### src/rtl/seg_display_scheduler.sv
// seg_display_scheduler: round-robin owner of the shared 2-digit 7-segment display.
// The granted module drives the pins through a 1-cycle register stage. After a done
// pulse the display shows "--" for HOLD_CYCLES, then blanks for BLANK_CYCLES before
// the next arbitration.
// Optional feature: define SCHED_TIMEOUT_EN to force-release an owner after
// MAX_RUN_CYCLES RUN cycles and raise the sticky timeout flag.
module seg_display_scheduler #(
    parameter int unsigned     N_REQ          = 4,
    parameter int unsigned     HOLD_CYCLES    = 100_000_000,
    parameter int unsigned     BLANK_CYCLES   = 2,
    parameter longint unsigned MAX_RUN_CYCLES = 64'd6_000_000_000
) (
    input  logic                 clk,
    input  logic                 rst,
    input  logic [N_REQ-1:0]     req,
    input  logic [N_REQ-1:0]     done,
    input  logic [2*N_REQ-1:0]   src_seg_en,
    input  logic [8*N_REQ-1:0]   src_seg_out,
    output logic [N_REQ-1:0]     grant,
    output logic [1:0]           seg_en,
    output logic [7:0]           seg_out,
    output logic                 busy,
    output logic [2:0]           cur_id,
    output logic                 timeout
);

    localparam int unsigned ID_W    = 3;
    localparam int unsigned HOLD_W  = (HOLD_CYCLES > 1) ? $clog2(HOLD_CYCLES) : 1;
    localparam int unsigned BLANK_W = (BLANK_CYCLES > 1) ? $clog2(BLANK_CYCLES) : 1;

    typedef enum logic [1:0] {
        S_IDLE  = 2'd0,
        S_RUN   = 2'd1,
        S_HOLD  = 2'd2,
        S_BLANK = 2'd3
    } state_e;

    state_e               state_q, state_d;
    logic [ID_W-1:0]      ptr_q, ptr_d;
    logic [ID_W-1:0]      cur_id_q, cur_id_d;
    logic [HOLD_W-1:0]    hold_cnt_q, hold_cnt_d;
    logic [BLANK_W-1:0]   blank_cnt_q, blank_cnt_d;
    logic [N_REQ-1:0]     grant_q, grant_d;
    logic [1:0]           seg_en_q, seg_en_d;
    logic [7:0]           seg_out_q, seg_out_d;
    logic                 busy_q, busy_d;

    logic                 win_valid_c;
    logic [ID_W-1:0]      win_id_c;
    logic                 own_req_c;
    logic                 own_done_c;
    logic [1:0]           own_seg_en_c;
    logic [7:0]           own_seg_out_c;
    logic                 run_expire_c;
    logic                 timeout_hit_c;
    int unsigned          idx;

    // Round-robin search: first set req bit at or above the pointer, wrapping.
    always_comb begin
        win_valid_c = 1'b0;
        win_id_c    = '0;
        idx         = 0;
        for (int unsigned i = 0; i < N_REQ; i++) begin
            idx = 32'(ptr_q) + i;
            if (idx >= N_REQ) begin
                idx = idx - N_REQ;
            end
            for (int unsigned j = 0; j < N_REQ; j++) begin
                if (!win_valid_c && (idx == j) && req[j]) begin
                    win_valid_c = 1'b1;
                    win_id_c    = ID_W'(j);
                end
            end
        end
    end

    // Select the current owner's request, done and display slices.
    always_comb begin
        own_req_c     = 1'b0;
        own_done_c    = 1'b0;
        own_seg_en_c  = '0;
        own_seg_out_c = '0;
        for (int unsigned i = 0; i < N_REQ; i++) begin
            if (cur_id_q == ID_W'(i)) begin
                own_req_c     = req[i];
                own_done_c    = done[i];
                own_seg_en_c  = src_seg_en[2*i +: 2];
                own_seg_out_c = src_seg_out[8*i +: 8];
            end
        end
    end

`ifdef SCHED_TIMEOUT_EN
    localparam int unsigned RUN_W = (MAX_RUN_CYCLES > 1) ? $clog2(MAX_RUN_CYCLES) : 1;

    logic [RUN_W-1:0] run_cnt_q, run_cnt_d;
    logic             timeout_q, timeout_d;

    assign run_expire_c = (run_cnt_q == RUN_W'(MAX_RUN_CYCLES - 64'd1));
    assign run_cnt_d    = (state_q == S_RUN && state_d == S_RUN) ? run_cnt_q + RUN_W'(1) : '0;
    assign timeout_d    = timeout_q | timeout_hit_c;
    assign timeout      = timeout_q;

    // RUN-length counter and sticky timeout flag.
    always_ff @(posedge clk) begin
        if (!rst) begin
            run_cnt_q <= '0;
            timeout_q <= 1'b0;
        end else begin
            run_cnt_q <= run_cnt_d;
            timeout_q <= timeout_d;
        end
    end
`else
    logic unused_max;

    assign run_expire_c = 1'b0;
    assign timeout      = 1'b0;
    assign unused_max   = ^MAX_RUN_CYCLES;
`endif

    // State, pointer, counters and registered outputs.
    always_ff @(posedge clk) begin
        if (!rst) begin
            state_q     <= S_IDLE;
            ptr_q       <= '0;
            cur_id_q    <= '0;
            hold_cnt_q  <= '0;
            blank_cnt_q <= '0;
            grant_q     <= '0;
            seg_en_q    <= '0;
            seg_out_q   <= '0;
            busy_q      <= 1'b0;
        end else begin
            state_q     <= state_d;
            ptr_q       <= ptr_d;
            cur_id_q    <= cur_id_d;
            hold_cnt_q  <= hold_cnt_d;
            blank_cnt_q <= blank_cnt_d;
            grant_q     <= grant_d;
            seg_en_q    <= seg_en_d;
            seg_out_q   <= seg_out_d;
            busy_q      <= busy_d;
        end
    end

    // Next state: done beats release, release beats timeout; counters clear on entry.
    always_comb begin
        state_d       = state_q;
        ptr_d         = ptr_q;
        cur_id_d      = cur_id_q;
        hold_cnt_d    = '0;
        blank_cnt_d   = '0;
        timeout_hit_c = 1'b0;
        case (state_q)
            S_IDLE: begin
                if (win_valid_c) begin
                    state_d  = S_RUN;
                    cur_id_d = win_id_c;
                end
            end
            S_RUN: begin
                if (own_done_c) begin
                    state_d = S_HOLD;
                end else if (!own_req_c) begin
                    state_d = S_BLANK;
                end else if (run_expire_c) begin
                    state_d       = S_BLANK;
                    timeout_hit_c = 1'b1;
                end
            end
            S_HOLD: begin
                if (hold_cnt_q == HOLD_W'(HOLD_CYCLES - 1)) begin
                    state_d = S_BLANK;
                end else begin
                    hold_cnt_d = hold_cnt_q + HOLD_W'(1);
                end
            end
            S_BLANK: begin
                if (blank_cnt_q == BLANK_W'(BLANK_CYCLES - 1)) begin
                    state_d = S_IDLE;
                end else begin
                    blank_cnt_d = blank_cnt_q + BLANK_W'(1);
                end
            end
            default: state_d = S_IDLE;
        endcase
        if (state_d == S_BLANK && state_q != S_BLANK) begin
            ptr_d = (cur_id_q == ID_W'(N_REQ - 1)) ? '0 : cur_id_q + ID_W'(1);
        end
    end

    // Output values registered alongside the state they belong to.
    always_comb begin
        grant_d   = '0;
        seg_en_d  = '0;
        seg_out_d = '0;
        busy_d    = (state_d != S_IDLE);
        case (state_d)
            S_RUN: begin
                for (int unsigned i = 0; i < N_REQ; i++) begin
                    grant_d[i] = (cur_id_d == ID_W'(i));
                end
                if (state_q == S_RUN) begin
                    seg_en_d  = own_seg_en_c;
                    seg_out_d = own_seg_out_c;
                end
            end
            S_HOLD: begin
                seg_en_d  = 2'b11;
                seg_out_d = 8'b0000_0010;
            end
            default: ;
        endcase
    end

    assign grant   = grant_q;
    assign seg_en  = seg_en_q;
    assign seg_out = seg_out_q;
    assign busy    = busy_q;
    assign cur_id  = cur_id_q;

endmodule

### config.mk
export PLATFORM = asap7
export DESIGN_NAME = seg_display_scheduler
export DESIGN_NICKNAME = d
export VERILOG_FILES = /design/src/rtl/seg_display_scheduler.sv
export SDC_FILE = /design/constraint.sdc
export NUM_CORES = 1
export LEC_CHECK = 0
export ABC_AREA = 1
export BUFFER_PORTS_ARGS = -buffer_cell BUFx2_ASAP7_75t_R
export CORE_MARGIN = 1.2
export CORE_UTILIZATION = 39
export CORNER = BC
export DETAILED_ROUTE_END_ITERATION = 6
export PLACE_DENSITY = 0.73
export SKIP_LAST_GASP = 1
export SLEW_MARGIN = 20
export SYNTH_ARGS = -nofsm -noshare
export SYNTH_HDL_FRONTEND = slang
export SYNTH_SLANG_ARGS = --single-unit
### constraint.sdc
# times in ps, capacitances in fF
create_clock -name clk -period 290 [get_ports clk]
set_clock_uncertainty 10 [all_clocks]
set_input_delay 58 -clock clk [delete_from_list [all_inputs] [get_ports clk]]
set_output_delay 58 -clock clk [all_outputs]
set_load 2 [all_outputs]
==> results.json, run 1 <==
{
  "yosys-top-cells-area": "DFFHQNx1, NAND2x1, INVx1",
  "dieArea_um2": 182,
  "die_h_um": 13.5,
  "initial_core_util": 0.402,
  "outcome": "finished clean",
  "synth_fp_nets": 443,
  "place.gp.congestion": 0.576,
  "root_buffer": "BUFx4",
  "crit_type": "reg -> reg",
  "async_reset_ff_frac": 0,
  "synthCells": 393,
  "syn_area_um2": 47.9,
  "cts_tree": "built",
  "area_growth_pct": 19.3,
  "yosysTopAreaCell": "DFFHQNx1",
  "p_leak_nw": 32.9,
  "finalHoldViolations": 0,
  "synth_compound_area_frac": 0.208,
  "layout-drive-gt1-share": 0.324,
  "grt_overflow_total": 0,
  "cap_violations": 0,
  "yosys.area_share.xor_xnor": 0.00670,
  "place_hpwl_um": 742,
  "hp-start": "src_seg_out[24]",
  "wirelength_um": 870,
  "fmax_mhz": 3560,
  "slew_viol_final": 0,
  "firstDrtPassIters": 4,
  "vias": 3427,
  "ys.flop_type": "DFFHQNx1",
  "critPathLaunchType": "flip-flop",
  "ir_drop_uv": 6710,
  "synth-simple-area-share": 0.379,
  "postLayoutCoreUtil": 0.480,
  "critPathArrivalTime_ps": 307,
  "portBuffers": 67,
  "h-tree-depth": 2,
  "p_int_uw": 679,
  "numCtsBuffers": 5,
  "reg2reg_from": "hold_cnt_q[0]",
  "clock_sinks": 51,
  "critPathRequiredTime_ps": 316,
  "sequentialPowerShare": 0.302,
  "synth.yosys.seq_area_share": 0.311,
  "grt_usage": 0.0580,
  "min_period_ps": 281,
  "clkTransAtPathRegs_ps": 23,
  "clkPwrFrac": 0.156,
  "tightest_slew_ps": 66.6,
  "fp.dieW_um": 13.5,
  "yosys_warnings": 1,
  "rsz0062_at_grt": "yes",
  "grt_max_degree": 17,
  "synth_comb_area_leader": "simple AND/OR/NAND/NOR gates",
  "rows": 40,
  "drt_iter0_markers": 69,
  "clkLatencyLatePin_ps": 44,
  "yosys_register_bits": 51,
  "finalHoldWorstSlack_ps": 20.1,
  "avgSynthCellArea_um2": 0.122,
  "p_comb_frac": 0.543,
  "post-route-period-util": 0.968,
  "maxSlewHeadroom": 0.792,
  "final_antenna_net_count": 0,
  "cts_buffer_depth": 2,
  "switchingPower_uw": 541,
  "synth_top_area_frac": 0.311,
  "grt_pass1_vias": 3296,
  "synth_most_common_cell": "INVx1",
  "p_per_area_nw_per_um2": 21400,
  "layout.nets": 524,
  "drc": 0,
  "grt_pass1_wl_mm": 1.44,
  "viasPerCell": 6.17,
  "synth_common_cells": "INVx1, DFFHQNx1, NAND2x1",
  "synth-adder-area-share": 0,
  "critPathMaxFanout": 9,
  "sw_frac_of_total": 0.444,
  "end_kind": "flip-flop",
  "hold_class": "in -> reg",
  "drt-wirelength-per-cell_um": 1.57,
  "finalSetupViolations": 0,
  "startpoint": "hold_cnt_q[0]",
  "core-area_um2": 119,
  "ios": 69,
  "diodes": 0,
  "synth_cell_types": 29
}
## flip-flops by register name (all words and copies together), names as in the netlist
register,flops
blank_cnt_q,1
busy,1
cur_id,3
grant,4
hold_cnt_q,27
ptr_q,3
seg_en,2
seg_out,8
state_q,2
## critical path, stage by stage (launching register included)
cell	delay, ps
DFFHQNx1	50
NOR2x2	16
NAND2x2	14
NOR2x2	11
NAND2x2	16
NOR2x2	12
NAND2x2	15
NOR2x1	16
INVx1	9
OR4x1	14
AND2x2	26
INVx1	29
AO21x1	24
NOR2x1	8
## stage by stage
stage                     cells  setup WS [ps]  TNS (ps)  total power, mW  instance area [µm²]
after floorplan             393           4.10         0            0.933                 47.9
after global placement      541           8.26         0             1.04                 55.3
after detailed placement    541           3.98         0             1.04                 55.3
after CTS                   549           6.63         0             1.22                 56.5
after global routing        555         -0.259    -0.259             1.27                 57.1
final                       555           9.31         0             1.22                 57.1
## cells in the final DEF, fill, tap and decap left out, drive strengths merged, types with 2 or more instances in the layout
cell    count
AOI21      18
OAI21      13
NOR3        9
NAND3      13
XOR2        2
OR4         6
AND4        3
DFFHQN     51
AOI221      8
OR5         2
NAND2      48
AO22       14
NOR2       51
BUF        93
AND3       27
INV        81
AND2        5
AO21       11
OA21       16
## cell families after synthesis
kind of cell / count (synthesis)
compound gates: 82
xor+xnor: 2
buf+inv: 92
flops: 51
other cells: 1
simple gates: 165
## final cells by class
| cell class | instances | area [µm²] |
|---|---|---|
| repair buffers | 86 | 6.66 |
| clock buffers | 7 | 1.06 |
| inverters | 80 | 3.57 |
| fillers | 596 | 61.9 |
| flip-flops and latches | 51 | 14.9 |
| clock inverters | 1 | 0.102 |
| multi-input cells | 249 | 28.4 |
| well taps | 80 | 2.33 |
| tie cells | 1 | 0.0437 |
## metal layers
metal	track usage	part of all wire	wire, µm
M7	0.00191	0.0034	3
M6	0.000343	0	0
M5	0.0106	0.028	24
M4	0.0367	0.13	116
M3	0.110	0.46	396
M2	0.126	0.38	329
## path summary, 6_finish.rpt
check                           slack [ps]        endpoint  cells after the start
worst max-delay path                     9  hold_cnt_q[18]                     13
worst min register to register          28     blank_cnt_q                      1
worst min-delay path                    20      seg_out[0]                      3
worst max register to register           9  hold_cnt_q[18]                     13
## what timing repair did
action / 4_1_cts / 5_1_grt
resized for setup: 0 / 2
setup endpoints to repair: 0 / 17
hold buffers: 0 / 0
setup buffers: 0 / 6
## power groups by stage
stage	combinational (mW)	clock, mW	sequential [mW]
4_1_cts	0.666	0.191	0.367
2_1_floorplan	0.572	0	0.361
3_5_place_dp	0.665	0	0.379
5_1_grt	0.697	0.199	0.370
3_3_place_gp	0.660	0	0.378
6_report	0.662	0.190	0.368
Power figures use the tool's default switching activity.
==> inputs of run 2 (changes only) <==
--- a/config.mk
+++ b/config.mk
@@ -12,6 +12,7 @@
 export CORNER = BC
 export DETAILED_ROUTE_END_ITERATION = 6
 export PLACE_DENSITY = 0.73
+export SETUP_SLACK_MARGIN = 50.0
 export SKIP_LAST_GASP = 1
 export SLEW_MARGIN = 20
 export SYNTH_ARGS = -nofsm -noshare
==> run 2 against run 1 <==
  * Final area rose by 7.3%
  * Largest cell class unchanged
  * Highest routed layer is now M5
  * Die area did not move
  * Global-route usage rose by 0.20 points
  * Combinational power rose by 13%
  * First-iteration DRC count did not move
  * Critical path depth fell by 1
  * Count of clock-buffer cells in the layout fell by 1
  * Wire length rose by 4.3%
  * Hold slack got worse by 2.9 ps
  * Sequential share of layout area fell by 1.8 points
  * Core utilization rose by 3.5 points
  * Critical endpoint is now grant[0]
  * Largest power group unchanged
  * Clock power fell by 7%
==> results.json, run 2 (synthesis gave the netlist of run 1 again) <==
{
  "outcome": "finished clean",
  "largest_reg_flops": 27,
  "rsz0062_at_grt": "yes",
  "firstDrtPassIters": 4,
  "regToRegEndpoint": "grant[0]",
  "cts_buffer_depth": 2,
  "rr_worst_depth": 12,
  "place_hpwl_um": 734,
  "root_buffer": "BUFx4",
  "ir_drop_uv": 6160,
  "grt_max_degree": 16,
  "critPathArrivalTime_ps": 286,
  "total_power_mw": 1.29,
  "portBuffers": 67,
  "p_per_area_nw_per_um2": 21000,
  "cap_violations": 0,
  "dieArea_um2": 182,
  "core-area_um2": 119,
  "crit_type": "reg -> reg",
  "wirelength_um": 907,
  "r2r_slack_ps": 28,
  "reg2reg_from": "ptr_q[0]",
  "min_to": "seg_out[2]",
  "regMostFlops": "hold_cnt_q",
  "diodes": 0,
  "final.setup.tns_ps": 0,
  "final_common_cell": "INVx1",
  "maxSlewHeadroom": 0.834,
  "stdcell_count": 589,
  "finalHoldViolations": 0,
  "fmax_mhz": 3810,
  "clkTransAtPathRegs_ps": 22,
  "initial_core_util": 0.402,
  "critPathMaxStageDelay_ps": 56,
  "hold_class": "in -> reg",
  "rows": 40,
  "drc": 0,
  "postLayoutCoreUtil": 0.515,
  "grt_pass1_vias": 3383,
  "critPathRequiredTime_ps": 314,
  "multi_input_comb_area_um2": 29.3,
  "critPathMaxFanout": 4,
  "layout-drive-gt1-share": 0.397,
  "end_kind": "flip-flop",
  "vias": 3541,
  "clock_sinks": 51,
  "grt_overflow_total": 0,
  "nFillCells": 584,
  "critical_path.slowest_cell": "DFFHQNx2",
  "h-tree-depth": 2,
  "grt_usage": 0.0601,
  "numCtsBuffers": 5,
  "tightest_slew_ps": 53.1,
  "die_h_um": 13.5,
  "place.gp.congestion": 0.558,
  "post-route-period-util": 0.905,
  "critPathLaunchType": "flip-flop",
  "clkLatencyLatePin_ps": 44,
  "regArea_um2": 14.9,
  "ios": 69,
  "grt_pass1_wl_mm": 1.47,
  "area_growth_pct": 28.0,
  "cts_hold_buf": 0,
  "finalSetupViolations": 0,
  "final_cell_mix": "INVx1, BUFx2, DFFHQNx1",
  "slew_viol_final": 0,
  "min_period_ps": 262,
  "hp-start": "src_seg_out[26]",
  "critical_path.cell_chain": "BUFx3, NAND2x2, AOI21x1, NOR3x1, NAND3x1, NOR2x1, NAND3x1, OAI21x1, BUFx3, NAND2x2, OAI21x1, NOR3x1",
  "layout.nets": 559,
  "hold_depth": 3,
  "placed_cells": 541,
  "fp.dieW_um": 13.5,
  "cts_tree": "built",
  "p_leak_nw": 38.6,
  "viasPerCell": 6.01,
  "drt_iter0_markers": 69,
  "drt-wirelength-per-cell_um": 1.54,
  "final_antenna_net_count": 0
}
run 2: cell count changes in the layout (fill, tap and decap cells not counted), moves of 2 or more:
cell     delta
BUFx3      +28
NOR2x1      -5
NOR2x2      +5
BUFx6f      +4
NAND2x1     -4
NAND2x2     +4
INVx1       -3
INVx3       +3
NAND3x1     -2
NAND3x2     +2
run 2: worst max-delay path by stage:
stage	from	end	slack (ps)	depth (start not counted)
2_1_floorplan	hold_cnt_q[0]	hold_cnt_q[25]	5	15
3_3_place_gp	req[1]	busy	11	12
3_5_place_dp	hold_cnt_q[0]	hold_cnt_q[25]	8	15
4_1_cts	ptr_q[0]	busy	28	12
5_1_grt	ptr_q[0]	grant[0]	20	12
6_report	ptr_q[0]	grant[0]	28	12
run 2: critical path: cells and delay by family (launching register included):
kind,cells,cell delay (ps)
AND/OR/NAND/NOR,7,99
flip-flops,1,56
buffers and inverters,2,40
AO/OA/AOI/OAI,3,44
run 2: metrics by stage:
stage	setup WS, ps	hold WS [ps]	area, µm²
6_report	27.6	17.2	61.3
2_1_floorplan	5.28	26.5	48.4
4_1_cts	28.2	17.3	59.7
3_3_place_gp	11.3	27.9	55.7
5_1_grt	20.3	16.7	61.3
3_5_place_dp	7.73	28.3	55.7
run 2: final cells by class:
class | count | share of cell area
Multi-Input combinational cell | 250 | 0.479
Sequential cell | 51 | 0.243
Timing Repair Buffer | 120 | 0.162
Inverter | 80 | 0.0600
Tap cell | 80 | 0.0381
Clock buffer | 6 | 0.0155
Clock inverter | 1 | 0.00119
Tie cell | 1 | 0.000714
run 2: power breakdown:
part | leakage (nW) | internal, mW | switching [mW]
combinational | 29.3 | 0.301 | 0.445
sequential | 8.46 | 0.332 | 0.0332
clock | 0.886 | 0.0893 | 0.0871
total | 38.6 | 0.723 | 0.566
run 2: repair_timing:
action | in CTS | in global routing
endpoints found under the setup margin | 47 | 43
gates cloned | 0 | 1
pin swaps | 21 | 28
resized for setup | 9 | 5
setup buffers | 26 | 14
run 2: metal layers:
metal	global-route usage	vias to the layer above	wire (µm)
M7	0	-	0
M6	0	0	0
M5	0.0101	0	13
M4	0.0346	23	108
M3	0.124	185	453
M2	0.123	1830	332
M1	-	1503	-
==> inputs of run 3 (changes only) <==
--- a/config.mk
+++ b/config.mk
@@ -11,7 +11,7 @@
 export CORE_UTILIZATION = 39
 export CORNER = BC
 export DETAILED_ROUTE_END_ITERATION = 6
-export PLACE_DENSITY = 0.73
+export PLACE_DENSITY = 0.71
 export SETUP_SLACK_MARGIN = 50.0
 export SKIP_LAST_GASP = 1
 export SLEW_MARGIN = 20
==> constraint.sdc (replaced) <==
# times in ps, capacitances in fF
create_clock -name clk -period 277 [get_ports clk]
set_clock_uncertainty 10 [all_clocks]
set_input_delay 55.4 -clock clk [delete_from_list [all_inputs] [get_ports clk]]
set_output_delay 55.4 -clock clk [all_outputs]
set_load 2 [all_outputs]
==> run 3 against run 2 <==
  * First-iteration DRC count shrank 12%
  * Sequential share of layout area is essentially flat
  * Critical endpoint is now seg_out[6]
  * Sequential power grew 5%
  * Global-route usage grew 0.22 points
  * Die area is the same
  * Highest routed layer unchanged
  * Count of clock-buffer cells in the layout grew 1
  * Non-clock buffer count grew 1
  * Hold slack gained 0.25 ps
  * Total power grew 6.5%
  * Wire length grew 0.11%
==> results.json, run 3 (synthesis gave the netlist of run 1 again) <==
{
  "portBuffers": 67,
  "h-tree-depth": 2,
  "numCtsBuffers": 5,
  "vias": 3515,
  "viasPerCell": 5.96,
  "drc": 0,
  "end_kind": "flip-flop",
  "total_power_mw": 1.37,
  "stdcell_count": 590,
  "rsz0062_at_grt": "yes",
  "critPathRequiredTime_ps": 304,
  "core-area_um2": 119,
  "clkLatencyLatePin_ps": 45,
  "regMostFlops": "hold_cnt_q",
  "maxSlewHeadroom": 0.840,
  "drt_iter0_markers": 61,
  "tightest_slew_ps": 51.1,
  "area_growth_pct": 28.1,
  "hold_depth": 3,
  "ir_drop_uv": 5740,
  "post-route-period-util": 0.936,
  "cts_tree": "built",
  "placed_cells": 546,
  "m3_length_um": 444,
  "layout.nets": 559,
  "grt_pass1_wl_mm": 1.54,
  "wl_m2_um": 337,
  "critPathMaxFanout": 7,
  "stdcell_area_um2": 61.3,
  "clkTransAtPathRegs_ps": 22,
  "wirelength_um": 908,
  "finalHoldViolations": 0,
  "fp.dieW_um": 13.5,
  "grt_pass1_vias": 3566,
  "die_h_um": 13.5,
  "wl_m4_um": 113,
  "outcome": "finished clean",
  "final_antenna_net_count": 0,
  "final_common_cell": "INVx1",
  "cts_buffer_depth": 2,
  "cts_hold_buf": 0,
  "place_hpwl_um": 746,
  "final_cell_mix": "INVx1, BUFx2, DFFHQNx1",
  "cap_violations": 0,
  "ios": 69,
  "rows": 40,
  "min_period_ps": 259,
  "drt-wirelength-per-cell_um": 1.54,
  "diodes": 0,
  "finalSetupViolations": 0,
  "clock_sinks": 51,
  "firstDrtPassIters": 3,
  "grt_max_degree": 17,
  "p_leak_nw": 38.8,
  "postLayoutCoreUtil": 0.515,
  "critPathArrivalTime_ps": 286,
  "nFillCells": 576,
  "crit_type": "reg -> reg",
  "initial_core_util": 0.402,
  "fmax_mhz": 3860,
  "grt_usage": 0.0623,
  "finalHoldWorstSlack_ps": 17.5,
  "largest_reg_flops": 27,
  "hold_class": "in -> reg",
  "place.gp.congestion": 0.542,
  "grt_overflow_total": 0,
  "root_buffer": "BUFx4",
  "p_per_area_nw_per_um2": 22400,
  "postPlaceCellArea_um2": 56.2,
  "dieArea_um2": 182,
  "critPathLaunchType": "flip-flop",
  "layout-drive-gt1-share": 0.398,
  "slew_viol_final": 0,
  "rr_worst_depth": 12
}
[run 3: changes by cell type in the layout (fill, tap and decap cells not counted), sizes merged]
cell,before,now
BUF,126,128
AND2,6,5
[run 3: power breakdown]
group	leakage [nW]	switching (mW)	total (mW)	internal [mW]
Sequential	8.50	0.0337	0.382	0.348
Combinational	29.3	0.466	0.791	0.325
Clock	1.01	0.0956	0.199	0.103
[run 3: critical path, cell delays in order, from the launching register on]
cell,delay [ps]
DFFHQNx2,56
BUFx3,19
NAND2x2,11
OAI22x1,15
NOR3x1,18
NAND3x1,18
NOR2x1,12
NAND3x1,14
OAI21x1,13
AOI21x1,21
NAND3x2,10
BUFx6f,19
NOR2x2,8
[run 3: stage by stage]
step           setup slack [ps]  setup TNS (ps)
2_1_floorplan             -7.72           -9.38
5_1_grt                    8.72               0
4_1_cts                    15.5               0
3_5_place_dp              -4.15           -15.3
3_3_place_gp               1.34               0
6_report                   17.8               0
[run 3: worst paths after layout]
check	from	endpoint	slack, ps
max	ptr_q[1]	seg_out[6]	18
min	src_seg_out[27]	seg_out[3]	17
max reg2reg	ptr_q[1]	seg_out[6]	18
min reg2reg	blank_cnt_q	blank_cnt_q	29
[run 3: cell type report]
| cell class | instances | area [µm²] | share of cell area |
|---|---|---|---|
| tie cells | 1 | 0.0437 | 0.000713 |
| repair buffers | 121 | 10.1 | 0.165 |
| well taps | 80 | 2.33 | 0.0380 |
| flip-flops and latches | 51 | 14.9 | 0.243 |
| clock inverters | 1 | 0.102 | 0.00166 |
| inverters | 80 | 3.67 | 0.0599 |
| clock buffers | 7 | 1.06 | 0.0174 |
| multi-input cells | 249 | 29.1 | 0.474 |
[run 3: per-layer routing]
layer / part of all wire / GRT usage / up-vias
M4: 0.12 / 0.0376 / 26
M7: 0 / 0 / -
M5: 0.014 / 0.00653 / 0
M1: - / - / 1504
M6: 0 / 0 / 0
M3: 0.49 / 0.130 / 174
M2: 0.37 / 0.129 / 1811
[run 3: what timing repair did]
action / 4_1_cts / 5_1_grt
pin swaps: 35 / 24
gates resized for setup: 16 / 2
endpoints found under the setup margin: 47 / 48
setup buffers: 26 / 10
